## src/rtl/uart_pkg.sv

```systemverilog
// Shared UART definitions: transmit FSM states, frame-shape constants, parity helper.
// Latency: n/a (types and constant functions only).
// Backpressure: n/a.
package uart_pkg;

    typedef enum logic [2:0] {
        ST_IDLE,
        ST_START,
        ST_DATA,
        ST_PARITY,
        ST_STOP
    } tx_state_t;

    localparam int START_BITS = 1;
    localparam int STOP_BITS  = 1;

    // Total bits on the line for one frame.
    function automatic int frame_bits(input int data_bits, input int parity_bits);
        return START_BITS + data_bits + parity_bits + STOP_BITS;
    endfunction

    // Zero-extended data does not change the XOR, so any width up to 64 fits.
    function automatic logic parity_bit(input logic [63:0] data, input logic odd);
        return (^data) ^ odd;
    endfunction

endpackage

```

## src/rtl/uart_tx_fifo.sv

```systemverilog
// Circular transmit buffer with separate read/write pointers and an occupancy count.
// Latency: write visible on dout one cycle after push (dout is a combinational read of the head).
// Backpressure: push while full is ignored unless pop occurs in the same cycle.
//
// Ports: pclk/preset clock and async active-high reset; push/din enqueue;
//        pop dequeues the head shown on dout; full/empty/count report occupancy.
module uart_tx_fifo #(
    parameter int BITWIDTH   = 8,
    parameter int FIFO_DEPTH = 4
) (
    input  logic                          pclk,
    input  logic                          preset,
    input  logic                          push,
    input  logic                          pop,
    input  logic [BITWIDTH-1:0]           din,
    output logic [BITWIDTH-1:0]           dout,
    output logic                          full,
    output logic                          empty,
    output logic [$clog2(FIFO_DEPTH):0]   count
);

    localparam int AW = $clog2(FIFO_DEPTH);
    localparam int CW = AW + 1;

    logic [BITWIDTH-1:0] mem [FIFO_DEPTH];
    logic [AW-1:0]       wptr;
    logic [AW-1:0]       rptr;
    logic                wr_en;
    logic                rd_en;

    assign full  = (count == CW'(FIFO_DEPTH));
    assign empty = (count == '0);
    // A pop in the same cycle frees the slot the full write needs.
    assign wr_en = push && (!full || pop);
    assign rd_en = pop && !empty;
    assign dout  = mem[rptr];

    always_ff @(posedge pclk) begin
        if (wr_en) begin
            mem[wptr] <= din;
        end
    end

    // Power-of-two depth lets the pointers wrap naturally.
    always_ff @(posedge pclk or posedge preset) begin
        if (preset) begin
            wptr  <= '0;
            rptr  <= '0;
            count <= '0;
        end else begin
            if (wr_en) wptr <= wptr + 1'b1;
            if (rd_en) rptr <= rptr + 1'b1;
            case ({wr_en, rd_en})
                2'b10:   count <= count + 1'b1;
                2'b01:   count <= count - 1'b1;
                default: count <= count;
            endcase
        end
    end

endmodule

```

## src/rtl/uart_tx.sv

```systemverilog
// UART transmitter: buffers bytes and shifts start, LSB-first data, optional parity, stop on tx.
// Latency: push at edge N with idle FSM and empty buffer drives the start bit after edge N+1.
// Backpressure: tf_TXRDY low when the buffer is full; a push while full without a pop is dropped and flagged on tx_ovf.
//
// Ports: pclk/preset clock and async active-high reset; baud_val bit period minus one;
//        tx_data/tx_wr enqueue; tx serial line; tf_TXRDY not-full; tx_busy activity; tx_ovf drop pulse.
module uart_tx
    import uart_pkg::*;
#(
    parameter int BITWIDTH   = 8,
    parameter int FIFO_DEPTH = 4,
    parameter bit PARITY_EN  = 1'b0,
    parameter bit PARITY_ODD = 1'b0
) (
    input  logic                pclk,
    input  logic                preset,
    input  logic [BITWIDTH-1:0] baud_val,
    input  logic [BITWIDTH-1:0] tx_data,
    input  logic                tx_wr,
    output logic                tx,
    output logic                tf_TXRDY,
    output logic                tx_busy,
    output logic                tx_ovf
);

    localparam int IW = (BITWIDTH > 1) ? $clog2(BITWIDTH) : 1;
    localparam int CW = $clog2(FIFO_DEPTH) + 1;

    tx_state_t           state_q, state_d;
    logic [BITWIDTH-1:0] cnt_q, cnt_d;
    logic [BITWIDTH-1:0] baud_q, baud_d;
    logic [BITWIDTH-1:0] shreg_q, shreg_d;
    logic [IW-1:0]       idx_q, idx_d;
    logic                par_q, par_d;
    logic                tx_q, tx_d;
    logic                ovf_q;
    logic                bit_end;
    logic                start_frame;

    logic                fifo_pop;
    logic [BITWIDTH-1:0] fifo_dout;
    logic                fifo_full;
    logic                fifo_empty;
    logic [CW-1:0]       fifo_count;

    uart_tx_fifo #(
        .BITWIDTH   (BITWIDTH),
        .FIFO_DEPTH (FIFO_DEPTH)
    ) u_fifo (
        .pclk   (pclk),
        .preset (preset),
        .push   (tx_wr),
        .pop    (fifo_pop),
        .din    (tx_data),
        .dout   (fifo_dout),
        .full   (fifo_full),
        .empty  (fifo_empty),
        .count  (fifo_count)
    );

    assign bit_end  = (cnt_q == '0);
    assign tx       = tx_q;
    assign tf_TXRDY = !fifo_full;
    assign tx_busy  = (state_q != ST_IDLE) || (fifo_count != '0);
    assign tx_ovf   = ovf_q;

    always_comb begin
        state_d     = state_q;
        cnt_d       = cnt_q - 1'b1;
        baud_d      = baud_q;
        shreg_d     = shreg_q;
        idx_d       = idx_q;
        par_d       = par_q;
        tx_d        = tx_q;
        start_frame = 1'b0;
        fifo_pop    = 1'b0;

        case (state_q)
            ST_IDLE: begin
                cnt_d       = cnt_q;
                tx_d        = 1'b1;
                start_frame = !fifo_empty;
            end
            ST_START: begin
                if (bit_end) begin
                    tx_d    = shreg_q[0];
                    idx_d   = '0;
                    cnt_d   = baud_q;
                    state_d = ST_DATA;
                end
            end
            ST_DATA: begin
                if (bit_end) begin
                    cnt_d = baud_q;
                    if (idx_q == IW'(BITWIDTH - 1)) begin
                        if (PARITY_EN) begin
                            tx_d    = par_q;
                            state_d = ST_PARITY;
                        end else begin
                            tx_d    = 1'b1;
                            state_d = ST_STOP;
                        end
                    end else begin
                        // shreg[0] is the bit on the line; the next one sits at [1].
                        shreg_d = shreg_q >> 1;
                        tx_d    = shreg_q[1];
                        idx_d   = idx_q + 1'b1;
                    end
                end
            end
            ST_PARITY: begin
                if (bit_end) begin
                    tx_d    = 1'b1;
                    cnt_d   = baud_q;
                    state_d = ST_STOP;
                end
            end
            ST_STOP: begin
                if (bit_end) begin
                    // Chain straight into the next frame when data is waiting.
                    start_frame = !fifo_empty;
                    state_d     = ST_IDLE;
                end
            end
            default: begin
                tx_d    = 1'b1;
                state_d = ST_IDLE;
            end
        endcase

        // The divisor is captured here so a mid-frame change waits for the next frame.
        if (start_frame) begin
            fifo_pop = 1'b1;
            shreg_d  = fifo_dout;
            par_d    = parity_bit(64'(fifo_dout), PARITY_ODD);
            baud_d   = baud_val;
            cnt_d    = baud_val;
            tx_d     = 1'b0;
            state_d  = ST_START;
        end
    end

    always_ff @(posedge pclk or posedge preset) begin
        if (preset) begin
            state_q <= ST_IDLE;
            cnt_q   <= '0;
            baud_q  <= '0;
            shreg_q <= '0;
            idx_q   <= '0;
            par_q   <= 1'b0;
            tx_q    <= 1'b1;
            ovf_q   <= 1'b0;
        end else begin
            state_q <= state_d;
            cnt_q   <= cnt_d;
            baud_q  <= baud_d;
            shreg_q <= shreg_d;
            idx_q   <= idx_d;
            par_q   <= par_d;
            tx_q    <= tx_d;
            ovf_q   <= tx_wr && fifo_full && !fifo_pop;
        end
    end

endmodule

```

## config.mk

```make
export PLATFORM = ihp-sg13g2
export DESIGN_NAME = uart_tx
export DESIGN_NICKNAME = d
export VERILOG_FILES = /design/src/rtl/uart_pkg.sv /design/src/rtl/uart_tx_fifo.sv /design/src/rtl/uart_tx.sv
export SDC_FILE = /design/constraint.sdc
export NUM_CORES = 1
export LEC_CHECK = 0
export BUFFER_PORTS_ARGS = -buffer_cell sg13g2_buf_2
export CAP_MARGIN = 20
export CORE_MARGIN = 20
export CORE_UTILIZATION = 45
export CTS_CLUSTER_DIAMETER = 30
export DETAILED_ROUTE_END_ITERATION = 6
export MAX_ROUTING_LAYER = Metal4
export PLACE_DENSITY = 0.68
export REMOVE_ABC_BUFFERS = 1
export SLEW_MARGIN = 30
export SYNTH_ARGS = -nofsm -noshare
export SYNTH_HDL_FRONTEND = slang
export SYNTH_SLANG_ARGS = --single-unit
```

## constraint.sdc

```tcl
create_clock -name pclk -period 2.8 [get_ports pclk]
set_input_delay 0.14 -clock pclk [delete_from_list [all_inputs] [get_ports pclk]]
set_output_delay 0.14 -clock pclk [all_outputs]
set_load 0.02 [all_outputs]
```

==> Yosys cells after proc, flatten, opt, wreduce, memory -nomap -nowiden <==
Memory sizes are Yosys's and may differ from the RTL's.
Cells that the tools add are included.
{ "word_totals": {"latch_bits": 0, "wordCells": 88, "mem_count": 1, "mem_bits_rw": 32, "mem_bits_ro": 0, "regBits": 39, "out_inout_bits": 4} }
{ "mem_list": {"columns": ["memory", "depth", "word_bits", "rd", "rd_clocked_by_memory_dff", "wr", "line", "text"], "rows": [
  ["u_fifo.mem", 4, 8, 1, 0, 1, "uart_tx_fifo.sv:25", "logic [BITWIDTH-1:0] mem [FIFO_DEPTH];"]
]} }
{ "classes": {"reduce_logical": 23, "bitwise": 0, "n_lt_le_gt_ge": 0, "multipliers": 0, "mux": 29, "add_sub_neg": 6, "div": 0, "n_eq_ne": 19, "shifts": 0} }
{ "ops": {"columns": ["op", "n"], "rows": [
  ["8-bit two-way mux", 6],
  ["3-bit two-way mux", 8],
  ["8-bit case mux with 2 select lines", 1],
  ["3-bit inequality test (second input constant)", 5],
  ["3-bit case mux with 5 select lines", 1],
  ["2-bit inequality test (second input constant)", 6],
  ["3-bit case mux with 2 select lines", 2],
  ["3-bit equality test (second input constant)", 3],
  ["1-bit two-way mux", 9],
  ["8-bit logical NOT", 1],
  ["4-bit AND reduction", 2],
  ["2-bit nonzero test", 4],
  ["8-bit by 1-bit subtractor with 8-bit output (second input constant)", 1],
  ["3-bit by 1-bit adder with 3-bit output (second input constant)", 2],
  ["3-bit by 2-bit equality test with 1-bit output (second input constant)", 2],
  ["3-bit logical NOT", 2],
  ["6-bit AND reduction", 1],
  ["3-bit nonzero test", 2],
  ["2-bit by 1-bit adder with 2-bit output (second input constant)", 2],
  ["1-bit logical AND", 4],
  ["1-bit case mux with 4 select lines", 1],
  ["3-bit by 1-bit equality test with 1-bit output (second input constant)", 1],
  ["1-bit logical NOT", 3],
  ["3-bit AND reduction", 1],
  ["6 further kinds", 7]
]} }

==> Longest topological paths before layout <==
Gate-level depths: netlist of the first run.
{ "logic_depth": {"word_depth": 9, "depth_mapped": 9, "ltp_nobuf": 5} }

==> By module <==
From an unflattened synthesis of the first run, not the netlist that was laid out.
{ "unflattened": {"hier_cells": 316, "hier_area_um2": 6409.7} }
{ "modules_own_cells": {"columns": ["module", "seq_area_each_um2", "area_each_um2", "cells_per_inst", "n_inst"], "rows": [
  ["uart_tx_fifo", 1910.6, 3322.2, 127, 1],
  ["uart_tx", 1567.6, 3087.5, 189, 1]
]} }

==> Worst setup path after synthesis of the first run <==
OpenSTA, ideal clock, no wires.
{ "synth_path": {"path_kind": "flip-flop to flip-flop", "from": "register cnt_q[7]", "to": "memory u_fifo.mem[3][0]", "period_less_slack_ns": 1.331, "path_slack_ns": 1.469, "path_stages_with_launch": 7, "arrival_time_ns": 1.213, "required_time_ns": 2.682, "path_buffers": 1, "cell_sequence": "dfrbpq_1 > or4_1 > o21ai_1 > a21o_2 > nand4_1 > buf_4 > mux2_1"} }
{ "synth_via": {"elab_chain_len": 8} }
{ "synth_lines": {"columns": ["item", "line", "text"], "rows": [
  ["start, declared", "uart_tx.sv:30", "logic [BITWIDTH-1:0] cnt_q, cnt_d;"],
  ["start signal, assigned", "uart_tx.sv:155", "cnt_q <= cnt_d;"],
  ["8-bit logical NOT", "uart_tx.sv:61", "assign bit_end = (cnt_q == '0);"],
  ["1-bit two-way mux", "uart_tx.sv:119", "if (bit_end) begin"],
  ["1-bit case mux with 2 select lines", "uart_tx.sv:78", "case (state_q)"],
  ["1-bit two-way mux", "uart_tx.sv:132", "if (start_frame) begin"],
  ["1-bit logical OR", "uart_tx_fifo.sv:34", "assign wr_en = push && (!full || pop);"],
  ["1-bit logical AND", "uart_tx_fifo.sv:34", null],
  ["1-bit two-way mux", "uart_tx_fifo.sv:39", "if (wr_en) begin"],
  ["1-bit two-way mux (implied by the code)", "uart_tx_fifo.sv:40", "mem[wptr] <= din;"],
  ["end, declared", "uart_tx_fifo.sv:25", null]
]} }
Every way passes these cells.

==> Worst setup path in the final report of the first run <==
{ "layout_path": {"from": "register cnt_q[7]", "to": "memory u_fifo.mem[2][6]"} }
Same word-level chain as after synthesis.

==> results of run 1 <==
==> stage by stage <==
| stage | area (um2) | hold slack [ns] |
|---|---|---|
| 3_3_place_gp | 6800 | 0.277 |
| 5_1_grt | 7420 | 0.00358 |
| 6_report | 7420 | 0.0138 |
| 3_5_place_dp | 6800 | 0.282 |
| 4_1_cts | 7340 | 0.000438 |
| 2_1_floorplan | 6430 | 0.248 |
==> layer usage <==
metal   GRT usage [%]  vias to the layer above  wire length [um]  part of all wire (%)
Metal3           8.61                       56              4290                    43
Metal2           14.1                     1116              5420                    55
Metal5              -                        -                 0                     0
Metal1              -                     1331                 -                     -
Metal4         0.0712                        0               195                   2.0
==> report_power, final <==
group | internal (uW) | total, uW | switching (uW)
clock network | 440 | 718 | 278
logic | 585 | 1010 | 428
registers | 2030 | 2240 | 211
total | 3060 | 3970 | 917
==> logic make-up (layout without fill, tap and decap cells) <==
logic type	count (synthesis)	after routing	share of synthesized area, %
buffers and inverters	40	103	4.52
AOI/OAI and AO/OA	52	52	7.99
DFF	71	71	54.5
xor gates and xnor gates	5	5	1.14
muxes	61	61	19.8
other	1	32	0.114
and+or+nand+nor	83	83	11.9
==> sequential cells by signal (all words and copies together), names as in the netlist <==
| register | flops |
|---|---|
| baud_q | 8 |
| cnt_q | 8 |
| idx_q | 3 |
| shreg_q | 8 |
| state_q | 3 |
| tx | 1 |
| tx_ovf | 1 |
| u_fifo.count | 3 |
| u_fifo.mem | 32 |
| u_fifo.rptr | 2 |
| u_fifo.wptr | 2 |
==> synth_stat cells <==
library cell  count  area [um2]
nand2_1          18         131
dfrbpq_1         71        3480
o21ai_1          30         272
or2_1             3        27.2
nand3_1          11        99.8
nor2_1           16         116
tiehi             1        7.26
a221oi_1          4        58.1
nand4_1           6        65.3
nand3b_1          4        50.8
mux2_1           53         962
xnor2_1           5        72.6
a21oi_1          12         109
a21o_2            1        14.5
buf_1            11        79.8
a22oi_1           4        43.4
nor4_1            3        32.7
nor3_1            7        63.5
and2_1            3        27.2
buf_4             4        58.1
inv_1            21         114
mux4_1            8         305
or3_1             1        12.7
nand2b_1          4        36.3
buf_2             4        36.3
and4_1            1        14.5
and3_1            3        38.1
a21o_1            1        12.7
or4_1             3        43.5
==> layout make-up <==
cell class	count	area [um2]
tie cells	32	232
fillers	699	6030
clock buffers	17	392
multi-input cells	201	2610
clock inverters	9	49.0
repair buffers	56	546
flip-flops and latches	71	3480
inverters	21	114
==> worst paths after layout <==
kind | slack (ns) | endpoint | cells past startpoint
hold reg to reg | 0.29 | baud_q[2]$_DFFE_PP0P_ | 2
setup / recovery | 1.12 | u_fifo.mem[2][6]$_DFFE_PP_ | 6
setup reg to reg | 1.12 | u_fifo.mem[2][6]$_DFFE_PP_ | 6
min in group asynchronous | 0.18 | u_fifo.count[2]$_DFFE_PP0P_ | 2
max in group asynchronous | 2.11 | baud_q[0]$_DFFE_PP0P_ | 4
hold / removal | 0.01 | baud_q[1]$_DFFE_PP0P_ | 3
==> worst min-delay path: stages <==
cell	delay (ns)
buf_2	0.06
inv_1	0.05
o21ai_1	0.06
==> what timing repair did <==
item,4_1_cts,5_1_grt
hold endpoints to repair,7,5
endpoints found under the setup margin,0,0
hold buffers,6,5
==> qor.yml, run 1 <==
status: "finished, violations left"
violations: "fanout limit"
io_pins: 23
leakagePower_uw: 0.426
antenna_found_initial: 0
drive_gt1_share_pct: 9.83
timing.final.crit_share_pct: 59.9
clockRootBuffer: "buf_4"
mostFrequentLayoutCells: "dfrbpq_1, mux2_1, tiehi, inv_1, o21ai_1"
p_total_uw: 3970
via_per_inst: 6.15
numCtsBuffers: 17
syn_area_mm2: 0.00638
crit_family: "compound AO/OA/AOI/OAI gates"
worstPathCellList: "or4_1, o21ai_1, a21o_2, nand4_1, buf_1, mux2_1"
grt_pass1_wl_um: 16100
clk_pin_slew_worst_paths_ns: 0.03
cts.sinks: 71
utilization_pct: 55.2
worst_clock_skew_ns: 0.00347
syn_inst: 313
tapCellCount: 0
worst_slack_ns: 1.12
drc_errors: 0
critPathMaxFanout: 8
final_cells: 407
grt_pass1_vias: 2616
synth_seq_cells: 71
cp_num_buf_inv: 1
r2r_start: "cnt_q[7]$_DFFE_PP0P_"
synth_seq_area_share_pct: 54.5
yosys_warnings: 1
port_buffers: 22
hold_viol_final: 0
die_area_mm2: 0.0253
start_kind: "flop"
hp-class: "input port to flop"
worstSetupStartpoint: "cnt_q[7]$_DFFE_PP0P_"
cts_setup_buffers: 0
fmax_mhz: 596
drt_iter0_drc: 136
syn_to_final_growth_pct: 16.3
die_y_um: 159
cts_tree: "done"
initial_utilization_pct: 47.5
synth.distinct_cells: 29
vias: 2503
dr.pass1.iters: 4
max_slew.worst_pin.slew_ns: 0.397
postRouteAntennaNets: 0
setup_viol: 0
htreeDepth: 4
ir_drop_v: 0.00714
final.min_clock_period_ns: 1.68
wl_um: 9900
crit_path_end_kind: "flop"
clk_latency_ns: 0.33
slowest_delay_ns: 0.30
gp_congestion: 0.591
die_x_um: 159
grt_usage_pct: 7.68
rows: 30
diodes: 0
wire_per_inst_um: 24.3
crit_required_ns: 3.01
final.setup.tns_ns: 0
maxCapViolations: 0
max_slew_margin_pct: 84.2
grt_setup_unrepaired: "no"
cts_resized: 0
overflow: 0
dpl_worst_slack_ns: 1.14
slowest_stage: "o21ai_1"
worstSetupPathType: "flop to flop"
post-dp-hpwl_um: 7210
min_from: "baud_val[1]"
grt_max_degree: 17
drv_fanout: 1
core_mm2: 0.0134
layout.nets: 419
max-clock-path-buffers: 2
synth_area_per_cell_um2: 20.4
powerDensity_mw_per_mm2: 536
layout_commonest_cell: "dfrbpq_1"
critical_path_arrival_ns: 1.89
post-place-cells: 370
drv_slew: 0
(Power assumes the default switching activity.)
==> inputs of run 2 (changes only) <==
- PLACE_DENSITY: 0.68 -> 0.7
- clock period: 2.8 -> 1.5 ns (I/O delays scaled with it)
==> run 2 against run 1 <==
The run still ends with fanout limit unresolved. Via count increased by 1.4%. Clock skew about the same. Final cell count increased by 3.4%. Largest power group unchanged. Highest routed layer unchanged.
==> qor.yml, run 2 (synthesized netlist as in run 1, its figures left out) <==
grt_usage_pct: 8.00
hp-class: "input port to async pin"
gp_congestion: 0.596
drive_gt1_share_pct: 12.6
maxCapViolations: 0
drc_errors: 0
antenna_found_initial: 0
power_switching_share_pct: 23.0
max_slew_margin_pct: 84.3
status: "finished, violations left"
violations: "fanout limit"
r2r_start: "cnt_q[7]$_DFFE_PP0P_"
worst_hold_slack_ns: 0.0354
powerDensity_mw_per_mm2: 980
cts.sinks: 71
grt_pass1_vias: 2728
rows: 30
drv_slew: 0
mostFrequentLayoutCells: "dfrbpq_1, mux2_1, tiehi"
wl_metal2_um: 5540
vias: 2537
cts_tree: "done"
tapCellCount: 0
clockRootBuffer: "buf_4"
setup_viol: 0
clk_latency_ns: 0.34
initial_utilization_pct: 47.5
postRouteAntennaNets: 0
dr.pass1.iters: 4
wire_per_inst_um: 23.9
die_area_mm2: 0.0253
clk_pin_slew_worst_paths_ns: 0.03
crit_required_ns: 1.69
max_slew.worst_pin.slew_ns: 0.392
placed_cell_area_mm2: 0.00691
diodes: 0
wl_um: 10100
via_per_inst: 6.03
ir_drop_v: 0.0164
metal4_length_um: 170
leakagePower_uw: 0.414
post-dp-hpwl_um: 7450
worstSetupPathType: "flop to flop"
port_buffers: 22
io_pins: 23
p_total_uw: 7480
comb_power_share_pct: 25.9
syn_to_final_growth_pct: 19.6
timing.final.crit_share_pct: 92.0
htreeDepth: 4
max-clock-path-buffers: 2
final.min_clock_period_ns: 1.38
drv_fanout: 1
pwr-share-seq_pct: 56.2
critical_path_arrival_ns: 1.57
top_register: "u_fifo.mem"
fmax_mhz: 725
cts_setup_buffers: 0
critPathMaxFanout: 6
start_kind: "flop"
crit_path_end_kind: "flop"
overflow: 0
finalInstanceArea_mm2: 0.00764
die_x_um: 159
largest_reg_flops: 32
grt_max_degree: 17
routed-wl-metal3_um: 4360
die_y_um: 159
grt_setup_unrepaired: "yes"
worstSetupStartpoint: "cnt_q[7]$_DFFE_PP0P_"
grt_pass1_wl_um: 16800
core_mm2: 0.0134
p_int_uw: 5760
p_sw_uw: 1720
worst_clock_skew_ns: 0.00383
layout.nets: 433
layout_commonest_cell: "dfrbpq_1"
highest_layer: "Metal4"
pwr-share-clk_pct: 17.9
numCtsBuffers: 17
hold_viol_final: 0
drt_iter0_drc: 115
[run 2: changes by cell type in the layout (fill, tap and decap cells not counted)]
cell           change
buf_1              -4
buf_2              +8
buf_4              +3
buf_8              +1
dlygate4sd3_1      +6
nor3_1             -1
nor3_2             +1
[run 2: critical path, stage by stage (launching register included)]
cell,delay [ns]
dfrbpq_1,0.21
or4_1,0.23
o21ai_1,0.15
buf_1,0.17
a21oi_1,0.18
and4_1,0.15
nor4_1,0.16
[run 2: layer usage]
layer / up-vias / global-route usage, %
Metal1: 1355 / -
Metal2: 1148 / 14.9
Metal3: 34 / 8.84
Metal4: 0 / 0
Metal5: - / -
[run 2: area by class of cell]
| cell class | instances | area, um2 |
|---|---|---|
| Clock buffer | 17 | 392 |
| Clock inverter | 9 | 49.0 |
| Fill cell | 704 | 5810 |
| Inverter | 21 | 114 |
| Multi-Input combinational cell | 201 | 2610 |
| Sequential cell | 71 | 3480 |
| Tie cell | 32 | 232 |
| Timing Repair Buffer | 70 | 755 |
[run 2: power by group through the flow]
stage | Clock (uW) | Combinational [uW] | Sequential (uW)
global placement | 0 | 1870 | 4210
finish | 1340 | 1940 | 4210
floorplan | 0 | 1450 | 4140
detailed placement | 0 | 1900 | 4240
global route | 1440 | 2130 | 4290
CTS | 1370 | 1940 | 4220
[run 2: per-stage QoR]
stage	utilization, %	std cells	worst slack [ns]	TNS [ns]
after floorplan	-	325	-0.0912	-2.92
after global placement	51.4	378	0.175	0
after detailed placement	51.4	378	0.136	0
after CTS	56.7	421	0.0421	0
after global routing	56.8	421	-0.00291	-0.00291
final	56.8	421	0.120	0
[run 2: worst paths after layout]
| path | cells after the start | slack (ns) | endpoint |
|---|---|---|---|
| worst min-delay path | 2 | 0.04 | u_fifo.count[2]$_DFFE_PP0P_ |
| min in group pclk | 2 | 0.29 | baud_q[1]$_DFFE_PP0P_ |
| max in group asynchronous | 4 | 1.05 | baud_q[1]$_DFFE_PP0P_ |
| worst min register to register | 2 | 0.29 | baud_q[1]$_DFFE_PP0P_ |
| worst max register to register | 6 | 0.12 | u_fifo.count[2]$_DFFE_PP0P_ |
| worst max-delay path | 6 | 0.12 | u_fifo.count[2]$_DFFE_PP0P_ |
[run 2: what timing repair did]
action                                  CTS  global route
gates resized for setup                   0             2
endpoints found under the hold margin    48             0
endpoints found under the setup margin    0             2
hold buffers                             17             0
==> inputs of run 3 (changes only) <==
- SETUP_SLACK_MARGIN: default -> 0.2
==> run 3 against run 2 <==
The flow still finishes with violations (fanout limit). Design area increased by 4.1%. Global-route usage increased by 0.12 points. Sequential share of layout area decreased by 1.6 points.
==> qor.yml, run 3 (synthesized netlist as in run 1, its figures left out) <==
status: "finished, violations left"
violations: "fanout limit"
grt_pass1_vias: 2756
fillCellCount: 683
post-dp-hpwl_um: 7450
overflow: 0
critical_path_arrival_ns: 1.53
dr.pass1.iters: 4
worstSetupPathType: "flop to flop"
layout_commonest_cell: "dfrbpq_1"
die_y_um: 159
grt_max_degree: 17
die_area_mm2: 0.0253
die_x_um: 159
final.min_clock_period_ns: 1.31
core_mm2: 0.0134
tapCellCount: 0
port_buffers: 22
via_per_inst: 6.04
powerDensity_mw_per_mm2: 966
antenna_found_initial: 0
metal4_length_um: 380
pwr-share-seq_pct: 55.1
wire_per_inst_um: 24.0
drc_errors: 0
numCtsBuffers: 17
gp_congestion: 0.596
p_sw_uw: 1790
crit_required_ns: 1.72
drive_gt1_share_pct: 18.1
cts.sinks: 71
drv_fanout: 1
grt_usage_pct: 8.12
syn_to_final_growth_pct: 24.5
rows: 30
hold_viol_final: 0
start_kind: "flop"
setup_viol: 0
postRouteAntennaNets: 0
mostFrequentLayoutCells: "dfrbpq_1, mux2_1, buf_1, tiehi"
diodes: 0
clk_pin_slew_worst_paths_ns: 0.03
max-clock-path-buffers: 2
leakagePower_uw: 0.400
vias: 2670
placed_cell_area_mm2: 0.00691
maxCapViolations: 0
grt_setup_unrepaired: "yes"
wl_um: 10600
io_pins: 23
routed-wl-metal3_um: 4410
top_register: "u_fifo.mem"
worst_hold_slack_ns: 0.0328
ir_drop_v: 0.0142
comb_power_share_pct: 27.4
largest_reg_flops: 32
drt_iter0_drc: 149
initial_utilization_pct: 47.5
p_int_uw: 5890
power_switching_share_pct: 23.3
htreeDepth: 4
worst_clock_skew_ns: 0.00377
timing.final.crit_share_pct: 87.4
max_slew.worst_pin.slew_ns: 0.379
drv_slew: 0
max_slew_margin_pct: 84.9
clockRootBuffer: "buf_4"
wl_metal2_um: 5820
layout.nets: 454
fmax_mhz: 763
clk_latency_ns: 0.34
critPathMaxFanout: 8
pwr-share-clk_pct: 17.4
hp-class: "input port to async pin"
finalInstanceArea_mm2: 0.00795
crit_path_end_kind: "flop"
cts_tree: "done"
grt_pass1_wl_um: 17100
[run 3: cell types whose count changed in the layout (fill, tap and decap cells not counted), moves of 2 or more]
cell,before,now
buf_2,30,28
buf_1,19,35
nor4_2,0,2
nor2_2,0,2
nor4_1,3,1
nand2_1,18,15
buf_8,17,21
nor2_1,16,14
buf_4,4,7
dfrbpq_1,71,61
nand2_2,0,3
dfrbpq_2,0,10
[run 3: path summary, 6_finish.rpt]
check	startpoint	to	slack (ns)	cells after the start
worst min register to register	baud_q[1]$_DFFE_PP0P_	baud_q[1]$_DFFE_PP0P_	0.29	2
min in group pclk	baud_q[1]$_DFFE_PP0P_	baud_q[1]$_DFFE_PP0P_	0.29	2
worst min-delay path	preset	u_fifo.count[2]$_DFFE_PP0P_	0.03	2
worst max-delay path	cnt_q[5]$_DFFE_PP0P_	u_fifo.mem[1][0]$_DFFE_PP_	0.19	6
worst max register to register	cnt_q[5]$_DFFE_PP0P_	u_fifo.mem[1][0]$_DFFE_PP_	0.19	6
max in group asynchronous	preset	baud_q[0]$_DFFE_PP0P_	1.05	4
[run 3: metrics by stage]
stage	TNS (ns)	worst slack, ns	total power (uW)	util, %	cells
2_1_floorplan	-2.92	-0.0912	5590	-	325
3_5_place_dp	0	0.136	6130	51.4	378
4_1_cts	0	0.188	7570	57.4	424
5_1_grt	0	0.104	8050	59.1	442
3_3_place_gp	0	0.175	6080	51.4	378
6_report	0	0.189	7670	59.1	442
[run 3: power groups by stage]
| stage | Clock, uW | Combinational [uW] | Sequential (uW) |
|---|---|---|---|
| final | 1340 | 2110 | 4230 |
| after global routing | 1440 | 2300 | 4310 |
| after CTS | 1370 | 1980 | 4220 |
| after detailed placement | 0 | 1900 | 4240 |
| after global placement | 0 | 1870 | 4210 |
| after floorplan | 0 | 1450 | 4140 |
[run 3: final cells by class]
cell class / count / area (um2) / share of cell area (%)
sequential: 71 / 3500 / 44.0
clock inverter: 9 / 49.0 / 0.617
clock buffer: 17 / 392 / 4.93
multi-input combinational: 201 / 2670 / 33.6
timing repair buffer: 91 / 991 / 12.5
inverter: 21 / 114 / 1.44
tie: 32 / 232 / 2.92
[run 3: metal layers]
| layer | up-vias | track usage, % | part of all wire [%] |
|---|---|---|---|
| Metal5 | - | - | 0 |
| Metal4 | 0 | 0 | 3.6 |
| Metal3 | 65 | 8.89 | 42 |
| Metal2 | 1199 | 15.2 | 55 |
| Metal1 | 1406 | - | - |
[run 3: what timing repair did]
action                     in CTS  in global routing
setup endpoints to repair      54                 56
hold buffers                   17                  0
resized for setup              17                 22
gates cloned                    0                  0
setup buffers                   3                 18
pin swaps                       2                 16
hold endpoints to repair       48                  0
[run 3: critical path: stages (launching register included)]
cell      delay (ns)
dfrbpq_2        0.20
or4_1           0.23
o21ai_1         0.15
a21o_2          0.18
nand4_1         0.14
buf_4           0.15
mux2_1          0.15
